[src/rtl/load_unit.sv]
// load_unit
// Read-side data path for OPCODE_LOAD accesses. It takes one load request
// at a time, reads one or two aligned words from data memory, then picks out
// the addressed bytes (little-endian). The result is sign- or zero-extended
// to XLEN and handed to writeback. An access that crosses a word boundary
// is split into two reads, and the two words are merged.
//
// Ports
//   clk             rising-edge clock
//   rst_n           synchronous active-low reset
//   req_valid       load request present
//   req_ready       unit idle and able to accept a request
//   req_addr        byte address of the load
//   req_width       0=byte, 1=halfword, 2=word, 3=illegal
//   req_unsigned    1 zero-extends, 0 sign-extends (ignored for words)
//   mem_rd_valid    read command valid
//   mem_rd_ready    memory accepts the read command
//   mem_rd_addr     word-aligned read address
//   mem_rdata_valid read data beat returned
//   mem_rdata       read data word
//   resp_valid      load result valid
//   resp_ready      writeback consumes the result
//   resp_data       extended load result (0 on error)
//   resp_err        request had an illegal width
module load_unit #(
  parameter int XLEN = 32
) (
  input  logic            clk,
  input  logic            rst_n,
  input  logic            req_valid,
  output logic            req_ready,
  input  logic [XLEN-1:0] req_addr,
  input  logic [1:0]      req_width,
  input  logic            req_unsigned,
  output logic            mem_rd_valid,
  input  logic            mem_rd_ready,
  output logic [XLEN-1:0] mem_rd_addr,
  input  logic            mem_rdata_valid,
  input  logic [XLEN-1:0] mem_rdata,
  output logic            resp_valid,
  input  logic            resp_ready,
  output logic [XLEN-1:0] resp_data,
  output logic            resp_err
);

  typedef enum logic [2:0] {
    IDLE  = 3'd0,
    RD0   = 3'd1,
    WAIT0 = 3'd2,
    RD1   = 3'd3,
    WAIT1 = 3'd4,
    RESP  = 3'd5
  } state_t;

  state_t          state;
  state_t          next_state;

  logic [XLEN-1:0] addr_q;
  logic [1:0]      width_q;
  logic            unsigned_q;
  logic [XLEN-1:0] word0_q;
  logic [XLEN-1:0] word1_q;

  logic [3:0]        nbytes;
  logic              split;
  logic              illegal;
  logic [XLEN-1:0]   word_addr;
  logic [2*XLEN-1:0] shifted;
  logic [XLEN-1:0]   raw;
  logic [XLEN-1:0]   merged;

  // Access size and split detection all come from the captured request.
  always_comb begin
    nbytes = 4'd4;
    case (width_q)
      2'd0:    nbytes = 4'd1;
      2'd1:    nbytes = 4'd2;
      default: nbytes = 4'd4;
    endcase
  end

  assign illegal   = (width_q == 2'd3);
  assign split     = ({2'b00, addr_q[1:0]} + nbytes) > 4'd4;
  assign word_addr = {addr_q[XLEN-1:2], 2'b00};

  // The concatenation {word1, word0} lets one shift serve aligned and split
  // accesses. For an unsplit access, word1 only fills bytes above nbytes,
  // and the extension step discards those bytes.
  assign shifted = {word1_q, word0_q} >> {addr_q[1:0], 3'b000};
  assign raw     = shifted[XLEN-1:0];

  always_comb begin
    merged = raw;
    case (width_q)
      2'd0:    merged = {{(XLEN-8){~unsigned_q & raw[7]}}, raw[7:0]};
      2'd1:    merged = {{(XLEN-16){~unsigned_q & raw[15]}}, raw[15:0]};
      default: merged = raw;
    endcase
  end

  // State register.
  always_ff @(posedge clk) begin
    if (!rst_n) begin
      state <= IDLE;
    end else begin
      state <= next_state;
    end
  end

  // Next-state logic. IDLE deliberately ignores mem_rdata_valid. As a
  // result, a beat still in flight when a reset aborts a load is dropped.
  always_comb begin
    next_state = state;
    case (state)
      IDLE: begin
        if (req_valid) begin
          next_state = (req_width == 2'd3) ? RESP : RD0;
        end
      end
      RD0: begin
        if (mem_rd_ready) next_state = WAIT0;
      end
      WAIT0: begin
        if (mem_rdata_valid) next_state = split ? RD1 : RESP;
      end
      RD1: begin
        if (mem_rd_ready) next_state = WAIT1;
      end
      WAIT1: begin
        if (mem_rdata_valid) next_state = RESP;
      end
      RESP: begin
        if (resp_ready) next_state = IDLE;
      end
      default: next_state = IDLE;
    endcase
  end

  // Output logic. The read address comes only from registered state.
  // It therefore holds steady while a command waits for mem_rd_ready.
  // The second read wraps naturally at the top of the address space.
  always_comb begin
    req_ready    = 1'b0;
    mem_rd_valid = 1'b0;
    mem_rd_addr  = '0;
    resp_valid   = 1'b0;
    resp_err     = 1'b0;
    resp_data    = '0;
    case (state)
      IDLE: req_ready = 1'b1;
      RD0: begin
        mem_rd_valid = 1'b1;
        mem_rd_addr  = word_addr;
      end
      RD1: begin
        mem_rd_valid = 1'b1;
        mem_rd_addr  = word_addr + XLEN'(4);
      end
      RESP: begin
        resp_valid = 1'b1;
        resp_err   = illegal;
        resp_data  = illegal ? '0 : merged;
      end
      default: ;
    endcase
  end

  // Request capture and data beats. word1 is cleared on capture, so an
  // unsplit load never carries bytes left over from an earlier load.
  always_ff @(posedge clk) begin
    if (!rst_n) begin
      addr_q     <= '0;
      width_q    <= '0;
      unsigned_q <= 1'b0;
      word0_q    <= '0;
      word1_q    <= '0;
    end else begin
      if (state == IDLE && req_valid) begin
        addr_q     <= req_addr;
        width_q    <= req_width;
        unsigned_q <= req_unsigned;
        word0_q    <= '0;
        word1_q    <= '0;
      end
      if (state == WAIT0 && mem_rdata_valid) word0_q <= mem_rdata;
      if (state == WAIT1 && mem_rdata_valid) word1_q <= mem_rdata;
    end
  end

endmodule

[config.mk]
export PLATFORM = ihp-sg13g2
export DESIGN_NAME = load_unit
export DESIGN_NICKNAME = d
export VERILOG_FILES = /design/src/rtl/load_unit.sv
export SDC_FILE = /design/constraint.sdc
export NUM_CORES = 1
export LEC_CHECK = 0
export BUFFER_PORTS_ARGS = -buffer_cell sg13g2_buf_4
export CAP_MARGIN = 10
export CORE_MARGIN = 25
export CORE_UTILIZATION = 50
export DETAILED_ROUTE_END_ITERATION = 7
export PLACE_DENSITY = 0.74
export SYNTH_ARGS = -nofsm -noshare
export SYNTH_HDL_FRONTEND = slang
export SYNTH_SLANG_ARGS = --single-unit
export TNS_END_PERCENT = 30
[constraint.sdc]
create_clock -name clk -period 2.3 [get_ports clk]
set_input_delay 0.23 -clock clk [delete_from_list [all_inputs] [get_ports clk]]
set_output_delay 0.23 -clock clk [all_outputs]
set_load 0.05 [all_outputs]
# After elaboration in Yosys (flattened, before gate mapping)
# Index checks and enable logic that the tools add are counted.
dict set report classes {
  n_eq_ne 14
  n_mux 21
  add_sub_neg 2
  order_cmp 1
  mul 0
  n_reduce_logical 9
  div_mod_pow 0
  bitwise_logic 3
  shift 1
}
# cell count
set op_table {}
lappend op_table {{32-bit 2-to-1 mux} 5}
lappend op_table {{32-bit case mux with 2 select lines} 2}
lappend op_table {{64-bit by 5-bit right shift with 32-bit output} 1}
lappend op_table {{32-bit by 3-bit adder with 32-bit output, second input constant} 1}
lappend op_table {{3-bit 2-to-1 mux} 8}
lappend op_table {{3-bit case mux with 6 select lines} 1}
lappend op_table {{2-bit != test, second input constant} 6}
lappend op_table {{3-bit by 2-bit == test with 1-bit output, second input constant} 2}
lappend op_table {{3-bit == test, second input constant} 2}
lappend op_table {{3-bit case mux with 2 select lines} 1}
lappend op_table {{6-bit AND reduction} 1}
lappend op_table {{2-bit by 4-bit adder with 4-bit output} 1}
lappend op_table {{2-bit == test, second input constant} 2}
lappend op_table {{4-bit by 3-bit greater-than comparator with 1-bit output, second input constant} 1}
lappend op_table {{1-bit 2-to-1 mux} 4}
lappend op_table {{2-bit nonzero test} 2}
lappend op_table {{3-bit by 1-bit == test with 1-bit output, second input constant} 1}
lappend op_table {{1-bit logical AND} 3}
lappend op_table {{3-bit logical NOT} 1}
lappend op_table {{1-bit bitwise AND} 2}
lappend op_table {{2-bit by 1-bit == test with 1-bit output, second input constant} 1}
lappend op_table {{2-bit logical NOT} 1}
lappend op_table {{2-bit OR reduction} 1}
lappend op_table {{1-bit inverter} 1}
dict set report word_totals {
  n_memories 0
  latch_bits 0
  romBits 0
  regBits 102
  inputBits 73
  out_inout_bits 68
  wordCells 57
  ram_bits 0
}

# Logic depth before layout (Yosys ltp)
# Gate-level depths: netlist of the first run.
dict set report logic_depth {
  ltp_word 7
  depth_mapped 8
  mapped_depth_nobuf 5
}

# Worst setup path after synthesis of the first run
# OpenSTA, ideal clock, no wires.
dict set report synth_timing {
  kind {register to output}
  startpoint {reg state[1]}
  endpoint {out mem_rd_addr[28]}
  n_path_buf 3
  arrival_time_ns 1.398
  path_stages_with_launch 9
  path_slack_ns 0.672
  required_time_ns 2.070
  cell_sequence {dfrbpq_1 > buf_8 > nand4_1 > buf_2 > nor4_2 > buf_8 > nand3_1 > xor2_1 > nor2_1}
}
dict set report synth_between {
  elab_chain_len 2
  word_cells_on_any_way 3
  classes_between {2 x eq/ne; 1 x mux}
}
# item line
set synth_rtl {}
lappend synth_rtl {{from (decl)} 55} ;# state_t state;
lappend synth_rtl {{from (signal assigned)} 106} ;# state <= next_state;
lappend synth_rtl {{3-bit by 2-bit == test with 1-bit output or 3-bit by 1-bit == test with 1-bit output (tied branches)} 149} ;# case (state)
lappend synth_rtl {{32-bit case mux with 2 select lines (*)} 149}
lappend synth_rtl {{to (decl)} 37} ;# output logic [XLEN-1:0] mem_rd_addr,
# Every way passes the cells marked *; elsewhere a longest branch is shown, timed or not.

# Worst setup path after layout of the first run
dict set report layout_timing {
  startpoint {reg addr_q[2]}
  endpoint {out mem_rd_addr[31]}
}
dict set report layout_between {
  elab_chain_len 2
}
# item line
set layout_rtl {}
lappend layout_rtl {{from (decl)} 58} ;# logic [XLEN-1:0] addr_q;
lappend layout_rtl {{from (signal assigned)} 179} ;# addr_q <= req_addr;
lappend layout_rtl {{32-bit by 3-bit adder with 32-bit output} 157} ;# mem_rd_addr = word_addr + XLEN'(4);
lappend layout_rtl {{32-bit case mux with 2 select lines} 149}
# No other way between the ends.

==> qor.yml, run 1 <==
status: "finished with violations"
failed_checks: "max-fanout violations"
numPortBuffers: 138
overflow: 0
dp_hpwl_um: 20900
r2r-start: "state[1]"
finalCritPeriodShare: 0.927
antenna_left: 0
avgSynthCellArea_um2: 16.9
core_mm2: 0.0211
antenna_cells: 0
synth-main-ff-cell: "dfrbpq_1"
cts_buffers: 17
maxCapViolations: 0
clock_sinks: 94
initialDrtViolationCount: 347
rsz0062_at_grt: "false"
r2r-end: "addr_q[13]"
r2r_setup_slack_ps: 530
switching_share: 0.192
synth_top_area_cell: "dfrbpq_1"
ctsResizeCount: 0
worstPathMaxFanout: 5
fin_setup_tns_ps: 0
drc: 0
postCtsHoldBufs: 0
p_clk_frac: 0.334
areaGrowthSynthToFinish_pct: 32.1
wl_metal3_um: 11200
ys_types: 36
first_global_vias: 5470
synth.top_cell.area_share: 0.423
grt_pass1_wl_um: 38400
ys_ff_latch: 94
setup-violations-final: 0
switching_power_uw: 886
gp_congestion: 0.549
root_buffer: "buf_8"
power_frac_seq: 0.516
path_clk_slew_ps: 30
crit_type: "flop to output pin"
drt-total-wl_um: 25500
synth-warning-count: 1
grt_use_total: 0.0865
ys_seq_area_frac: 0.423
antenna_found_initial: 0
hold_depth: 2
dr_wl_metal4_um: 501
p_leak_nw: 518
netlist_area_mm2: 0.0109
relSlewSlack: 0.853
netlist_instances: 646
worstRegToRegCells: 8
rows: 38
grt_max_degree: 17
clock_latency_ps: 300
fmax_mhz: 469
hold_class: "input port to flop"
vdd_drop_max_uv: 5830
powerDensity_mw_per_mm2: 320
p_int_mw: 3.73
finalMaxSlewViolations: 0
io_pins: 141
die_height_um: 198
hold_viol: 0
fp.dieW_um: 198
nWellTaps: 0
wire_per_inst_um: 27.9
fin_crit_ps: 2130
setup.worst_path.end_class: "output pin"
clock_path_buffers: 2
final_common_cell: "buf_4"
drive_above_1_share: 0.176
metal2_length_um: 13800
cp-start-kind: "flop"
vias: 5310
critPathRequiredTime_ps: 2070
num-nets-final: 989
dr.pass1.iters: 4
pre_cts_slack_ps: 319
p_comb_frac: 0.150
finClkSkew_ps: 6.07
vias_per_cell: 5.80
holdPathEnd: "addr_q[27]"
synth_area_leaders: "dfrbpq_1 42%, mux4_1 9.8%, mux2_1 6.2%, nor2_1 4.5%, nor2b_1 3.7%"
cp.arrival_ps: 1900
fanout_violations: 1
worst_pin_slew_ps: 368
most-common-layout-cells: "138 x buf_4, 94 x dfrbpq_1, 94 x tiehi, 82 x buf_1, 68 x nor2_1"
finalWorstSetupSlack_ps: 167
htree_levels: 4
start_util: 0.517
setup.worst_path.start: "addr_q[2]"
die_area_mm2: 0.0391
min_from: "rst_n"
cts_tree: "built"
[what timing repair did]
action | 4_1_cts | 5_1_grt
endpoints found under the setup margin | 1 | 8
pin swaps | 1 | 1
setup buffers | 0 | 3
[power by group through the flow]
| stage | Sequential (mW) | Combinational, mW | Clock, mW |
|---|---|---|---|
| detailed placement | 2.40 | 0.686 | 0 |
| global placement | 2.40 | 0.675 | 0 |
| global route | 2.39 | 0.745 | 1.62 |
| CTS | 2.38 | 0.691 | 1.56 |
| finish | 2.38 | 0.692 | 1.54 |
| floorplan | 2.37 | 0.507 | 0 |
[registers in the layout, indices dropped and copies added (netlist names)]
signal and count:
word1_q 24, addr_q 32, unsigned_q 1, width_q 2, word0_q 32, state 3
[synth_stat cells, types with 18 or more instances]
master	n
dfrbpq_1	94
nor2_1	68
nand2_1	46
buf_1	45
nor2b_1	44
a21oi_1	41
nand3_1	40
and2_1	37
mux2_1	37
a22oi_1	34
mux4_1	28
xor2_1	22
a21o_1	18
[stage by stage]
step / std cells / hold slack (ps) / util / instance area [µm²] / power, mW
finish: 916 / 106 / 0.682 / 14400 / 4.61
global route: 916 / 81.5 / 0.682 / 14400 / 4.75
CTS: 913 / 93.0 / 0.681 / 14400 / 4.63
detailed placement: 894 / 296 / 0.645 / 13600 / 3.09
global placement: 894 / 293 / 0.645 / 13600 / 3.07
floorplan: 740 / 281 / - / 11600 / 2.88
[layout make-up]
class | count | area (µm²)
Multi-Input combinational cell | 477 | 5680
Inverter | 9 | 49.0
Timing Repair Buffer | 221 | 2610
Sequential cell | 94 | 4600
Clock buffer | 17 | 749
Clock inverter | 2 | 10.9
Fill cell | 1002 | 6700
Tie cell | 96 | 697
[critical path, cell delays in order, from the launching register on]
cell and delay (ps):
dfrbpq_1 230, nand4_1 300, nor4_1 390, nand4_1 260
or3_1 180, a21oi_1 90, buf_4 150
[kinds of logic (layout without fill, tap and decap cells)]
group,after synthesis,in the layout,share of synthesized area
compound gates,112,112,0.106
other cells,2,96,0.00133
flops,94,94,0.423
xor+xnor,30,30,0.0400
mux,66,66,0.161
buf+inv,73,249,0.0553
simple gates,269,269,0.214
[routing by layer]
metal / vias to the layer above / track usage / share of wire
Metal5: - / 0 / 0.0015
Metal4: 2 / 0 / 0.020
Metal3: 97 / 0.138 / 0.44
Metal2: 2406 / 0.216 / 0.54
Metal1: 2805 / - / -
[worst max path at each step]
| stage | end | slack [ps] | cells after the start |
|---|---|---|---|
| 3_3_place_gp | mem_rd_addr[14] | 370 | 8 |
| 6_report | mem_rd_addr[31] | 170 | 6 |
| 2_1_floorplan | mem_rd_addr[28] | 670 | 8 |
| 4_1_cts | mem_rd_addr[14] | 10 | 8 |
| 3_5_place_dp | mem_rd_addr[14] | 320 | 8 |
| 5_1_grt | mem_rd_addr[31] | 10 | 6 |
(Power assumes the default switching activity.)
==> run 2, diff against run 1 <==
--- a/config.mk
+++ b/config.mk
@@ -9,8 +9,9 @@
 export CAP_MARGIN = 10
 export CORE_MARGIN = 25
 export CORE_UTILIZATION = 50
+export CTS_CLUSTER_SIZE = 4
 export DETAILED_ROUTE_END_ITERATION = 7
-export PLACE_DENSITY = 0.74
+export PLACE_DENSITY = 0.75
 export SYNTH_ARGS = -nofsm -noshare
 export SYNTH_HDL_FRONTEND = slang
 export SYNTH_SLANG_ARGS = --single-unit
==> qor.yml, run 2 (synthesis results as in run 1) <==
grt_max_degree: 17  # unchanged
antenna_cells: 0  # unchanged
ctsResizeCount: 0  # unchanged
rsz0062_at_grt: "false"
root_buffer: "buf_8"
cts_buffers: 17  # unchanged
critPathRequiredTime_ps: 2070  # about the same
drt-total-wl_um: 25600  # +0.46%
hold_viol: 0  # unchanged
fin_crit_ps: 2020  # -109 ps
powerDensity_mw_per_mm2: 319  # -0.28%
worstRegToRegCells: 8  # unchanged
most-common-layout-cells: "139 x buf_4, 94 x dfrbpq_1, 94 x tiehi, 84 x buf_1, 68 x nor2_1"
maxCapViolations: 0  # unchanged
worst_pin_slew_ps: 527  # +158 ps
finalMaxSlewViolations: 0  # unchanged
nWellTaps: 0  # unchanged
dr.pass1.iters: 5  # +1
fin_setup_tns_ps: 0  # unchanged
r2r-end: "word0_q[30]"
grt_use_total: 0.0876  # +0.00110
clock_latency_ps: 290  # about the same
die_area_mm2: 0.0391  # unchanged
htree_levels: 4  # unchanged
cts_tree: "built"
overflow: 0  # unchanged
holdPathEnd: "addr_q[29]"
final_common_cell: "buf_4"
areaGrowthSynthToFinish_pct: 32.4
clock_sinks: 94  # unchanged
largestRegisters: "addr_q (32), word0_q (32), word1_q (24)"
core_mm2: 0.0211  # unchanged
postCtsHoldBufs: 0  # unchanged
p_leak_nw: 513  # -0.90%
dp_hpwl_um: 21300  # +1.9%
gp_congestion: 0.552  # +0.51%
vdd_drop_max_uv: 4610  # -21%
num-nets-final: 992  # +0.30%
rows: 38  # unchanged
relSlewSlack: 0.790  # -0.0631
first_global_vias: 5560  # +1.6%
antenna_left: 0  # unchanged
wire_per_inst_um: 27.9  # +0.13%
drc: 0  # unchanged
antenna_found_initial: 0  # unchanged
initialDrtViolationCount: 375  # +8.1%
numPortBuffers: 138  # unchanged
vias_per_cell: 5.86  # +1.1%
fin_hold_ws_ps: 108  # +2.37 ps
path_clk_slew_ps: 30  # about the same
cp.arrival_ps: 1790  # -110 ps
min_from: "rst_n"
status: "finished with violations"
setup.worst_path.end_class: "output pin"
crit_type: "flop to output pin"
fmax_mhz: 494  # +5.4%
hold_depth: 2  # unchanged
start_util: 0.517  # unchanged
finClkSkew_ps: 3.43  # -2.64 ps
fp.dieW_um: 198  # unchanged
finalCritPeriodShare: 0.880  # -0.0473
placed_cell_area_mm2: 0.0136  # +0.12%
setup-violations-final: 0  # unchanged
totalPowerFinal_mw: 4.61  # about the same
die_height_um: 198  # unchanged
r2r-start: "state[1]"
fanout_violations: 1  # unchanged
worstPathMaxFanout: 8  # +3
failed_checks: "max-fanout violations"
r2r_setup_slack_ps: 560  # +30 ps
postLayoutCellArea_mm2: 0.0144  # +0.20%
vias: 5387  # +1.5%
drive_above_1_share: 0.176  # +0.000514
hold_class: "input port to flop"
cp-start-kind: "flop"
clock_path_buffers: 2  # unchanged
io_pins: 141  # unchanged
grt_pass1_wl_um: 38800  # +1.1%
run 2: cell count changes in the layout (fill, tap and decap cells not counted):
cell	before	now
buf_1	82	84
buf_4	138	139
run 2: final cells by class:
type / instances / area (µm²)
fill: 1026 / 6680
sequential: 94 / 4600
multi-input combinational: 477 / 5680
tie: 96 / 697
timing repair buffer: 224 / 2640
clock buffer: 17 / 749
clock inverter: 2 / 10.9
inverter: 9 / 49.0
run 2: worst max path at each step:
stage,slack [ps],end,cells past startpoint,start
floorplan,670,mem_rd_addr[28],8,state[1]
global placement,360,mem_rd_addr[13],8,state[1]
detailed placement,270,mem_rd_addr[20],7,state[1]
CTS,120,mem_rd_addr[31],6,state[1]
global route,110,resp_data[16],8,addr_q[1]
finish,280,resp_data[16],8,addr_q[1]
run 2: what timing repair did:
item	in CTS	in global routing
setup buffers	2	2
pin swaps	1	1
endpoints found under the setup margin	2	1
run 2: per-stage QoR:
step                       util  setup slack (ps)  cells
after global placement    0.646               365    896
after floorplan               -               672    740
after CTS                 0.683               121    917
after detailed placement  0.646               273    896
final                     0.684               276    919
after global routing      0.684               112    919
run 2: metal layers:
layer / global-route usage / share of wire / routed length, µm
Metal4: 0 / 0.025 / 652
Metal5: 0 / 0.00016 / 4
Metal3: 0.135 / 0.44 / 11200
Metal2: 0.225 / 0.54 / 13800
run 2: critical path: stages (launching register included):
cell      delay (ps)
dfrbpq_1         280
buf_1            220
inv_1             80
o21ai_1          110
a221oi_1         120
nor4_2           200
buf_1            210
a21o_1           130
buf_4            130
run 2: power by group:
group          switching [mW]  internal (mW)  total (mW)
combinational           0.333          0.362       0.695
sequential             0.0578           2.32        2.38
clock                   0.490           1.04        1.53
total                   0.880           3.73        4.61
==> run 3, diff against run 2 <==
==> constraint.sdc (replaced) <==
create_clock -name clk -period 2.3 [get_ports clk]
set_input_delay 0.115 -clock clk [delete_from_list [all_inputs] [get_ports clk]]
set_output_delay 0.115 -clock clk [all_outputs]
set_load 0.1 [all_outputs]
==> qor.yml, run 3 (synthesis results as in run 1) <==
hold_class: "input port to flop"
hold_viol: 0  # unchanged
ff_latch_area_mm2: 0.00460  # unchanged
cts_tree: "built"
powerDensity_mw_per_mm2: 317  # -0.86%
worstPathCellList: "nand4_1 > buf_1 > nor4_1 > nand4_1 > or3_1 > a21oi_1 > buf_4"
relSlewSlack: 0.851  # +0.0606
clock_path_buffers: 2  # unchanged
htree_levels: 4  # unchanged
start_util: 0.517  # unchanged
vdd_drop_max_uv: 4820  # +4.5%
root_buffer: "buf_8"
p_leak_nw: 501  # -2.2%
multiInputGateArea_mm2: 0.00568  # unchanged
largestRegisters: "addr_q (32), word0_q (32), word1_q (24)"
finClkSkew_ps: 3.44  # +0.00547 ps
cp-start-kind: "flop"
drt-total-wl_um: 26000  # +1.2%
fp.dieW_um: 198  # unchanged
gp_congestion: 0.553  # about the same
finalCritPeriodShare: 0.928  # +0.0485
grt_use_total: 0.0881  # +0.000548
worstPathMaxFanout: 7  # -1
dr.pass1.iters: 4  # -1
vias: 5443  # +1.0%
grt_max_degree: 17  # unchanged
fillCellCount: 979  # -4.6%
postCtsHoldBufs: 22  # +22
clock_latency_ps: 300  # about the same
numPortBuffers: 138  # unchanged
dp_hpwl_um: 21200  # -0.35%
setup.worst_path.end_class: "output pin"
cp.arrival_ps: 2020  # +230 ps
failed_checks: "max-fanout violations"
status: "finished with violations"
antenna_found_initial: 0  # unchanged
clock_sinks: 94  # unchanged
slowest_delay_ps: 300  # +20 ps
finalMaxSlewViolations: 0  # unchanged
antenna_left: 0  # unchanged
rsz0062_at_grt: "false"
fin_setup_tns_ps: 0  # unchanged
postCtsSetupBuffers: 0  # -2
core_mm2: 0.0211  # unchanged
cts_buffers: 17  # unchanged
fanout_violations: 1  # unchanged
fmax_mhz: 468  # -5.2%
drc: 0  # unchanged
rows: 38  # unchanged
first_global_vias: 5656  # +1.7%
slowest_stage: "nor4_1"
crit_type: "flop to output pin"
overflow: 0  # unchanged
critPathRequiredTime_ps: 2180  # +110 ps
initialDrtViolationCount: 351  # -6.4%
finalCoreUtilization: 0.702  # +0.0187
most-common-layout-cells: "139 x buf_4, 94 x dfrbpq_1, 94 x tiehi, 81 x buf_1, 68 x nor2_1"
path_common_cell: "nand4_1"
num-nets-final: 1015  # +2.3%
fin_crit_ps: 2140  # +112 ps
die_area_mm2: 0.0391  # unchanged
wire_per_inst_um: 27.6  # -1.2%
setup-violations-final: 0  # unchanged
areaGrowthSynthToFinish_pct: 36.0
ctsResizeCount: 0  # unchanged
worst_pin_slew_ps: 375  # -152 ps
die_height_um: 198  # unchanged
nWellTaps: 0  # unchanged
drive_above_1_share: 0.173  # -0.00324
final_common_cell: "buf_4"
vias_per_cell: 5.78  # -1.4%
grt_pass1_wl_um: 39400  # +1.6%
io_pins: 141  # unchanged
maxCapViolations: 0  # unchanged
path_clk_slew_ps: 30  # about the same
antenna_cells: 0  # unchanged
run 3: cell types whose count changed in the layout (fill, tap and decap cells not counted):
cell           delta
buf_1             -3
buf_2             +1
dlygate4sd3_1    +25
run 3: final timing paths:
kind           startpoint              end  slack, ps  depth (start not counted)
max reg2reg      state[1]       addr_q[18]        530                          7
min          mem_rdata[6]       word1_q[6]          8                          3
max              state[1]  mem_rd_addr[31]        160                          7
min reg2reg   word1_q[17]      word1_q[17]        310                          2
run 3: power breakdown:
group          switching, mW  internal [mW]  total [mW]
Sequential            0.0579           2.32        2.38
Combinational          0.396          0.387       0.783
Clock                  0.487           1.04        1.53
Total                  0.941           3.75        4.69
run 3: final cells by class:
type / count / area share
multi-input combinational: 477 / 0.383
sequential: 94 / 0.311
timing repair buffer: 247 / 0.205
clock buffer: 17 / 0.0506
tie: 96 / 0.0470
inverter: 9 / 0.00331
clock inverter: 2 / 0.000735
run 3: metal layers:
layer	wire length [µm]	track usage
Metal5	0	0
Metal4	653	0.00102
Metal3	11200	0.134
Metal2	14100	0.228
run 3: critical path, delay by kind of cell (launching register included):
kind                   cells  cell delay [ps]
and+or+nand+nor            4             1010
AOI/OAI and AO/OA          1               90
buffers and inverters      2              360
DFF                        1              260
run 3: stage by stage:
| stage | area, µm² | total power, mW | hold WS [ps] | cells | setup WS, ps |
|---|---|---|---|---|---|
| after global routing | 14800 | 4.83 | 11.2 | 942 | 26.6 |
| final | 14800 | 4.69 | 8.31 | 942 | 165 |
| after global placement | 13600 | 3.13 | 283 | 898 | 540 |
| after CTS | 14800 | 4.70 | 1.69 | 939 | 155 |
| after detailed placement | 13600 | 3.15 | 283 | 898 | 487 |
| after floorplan | 11600 | 2.94 | 221 | 740 | 203 |
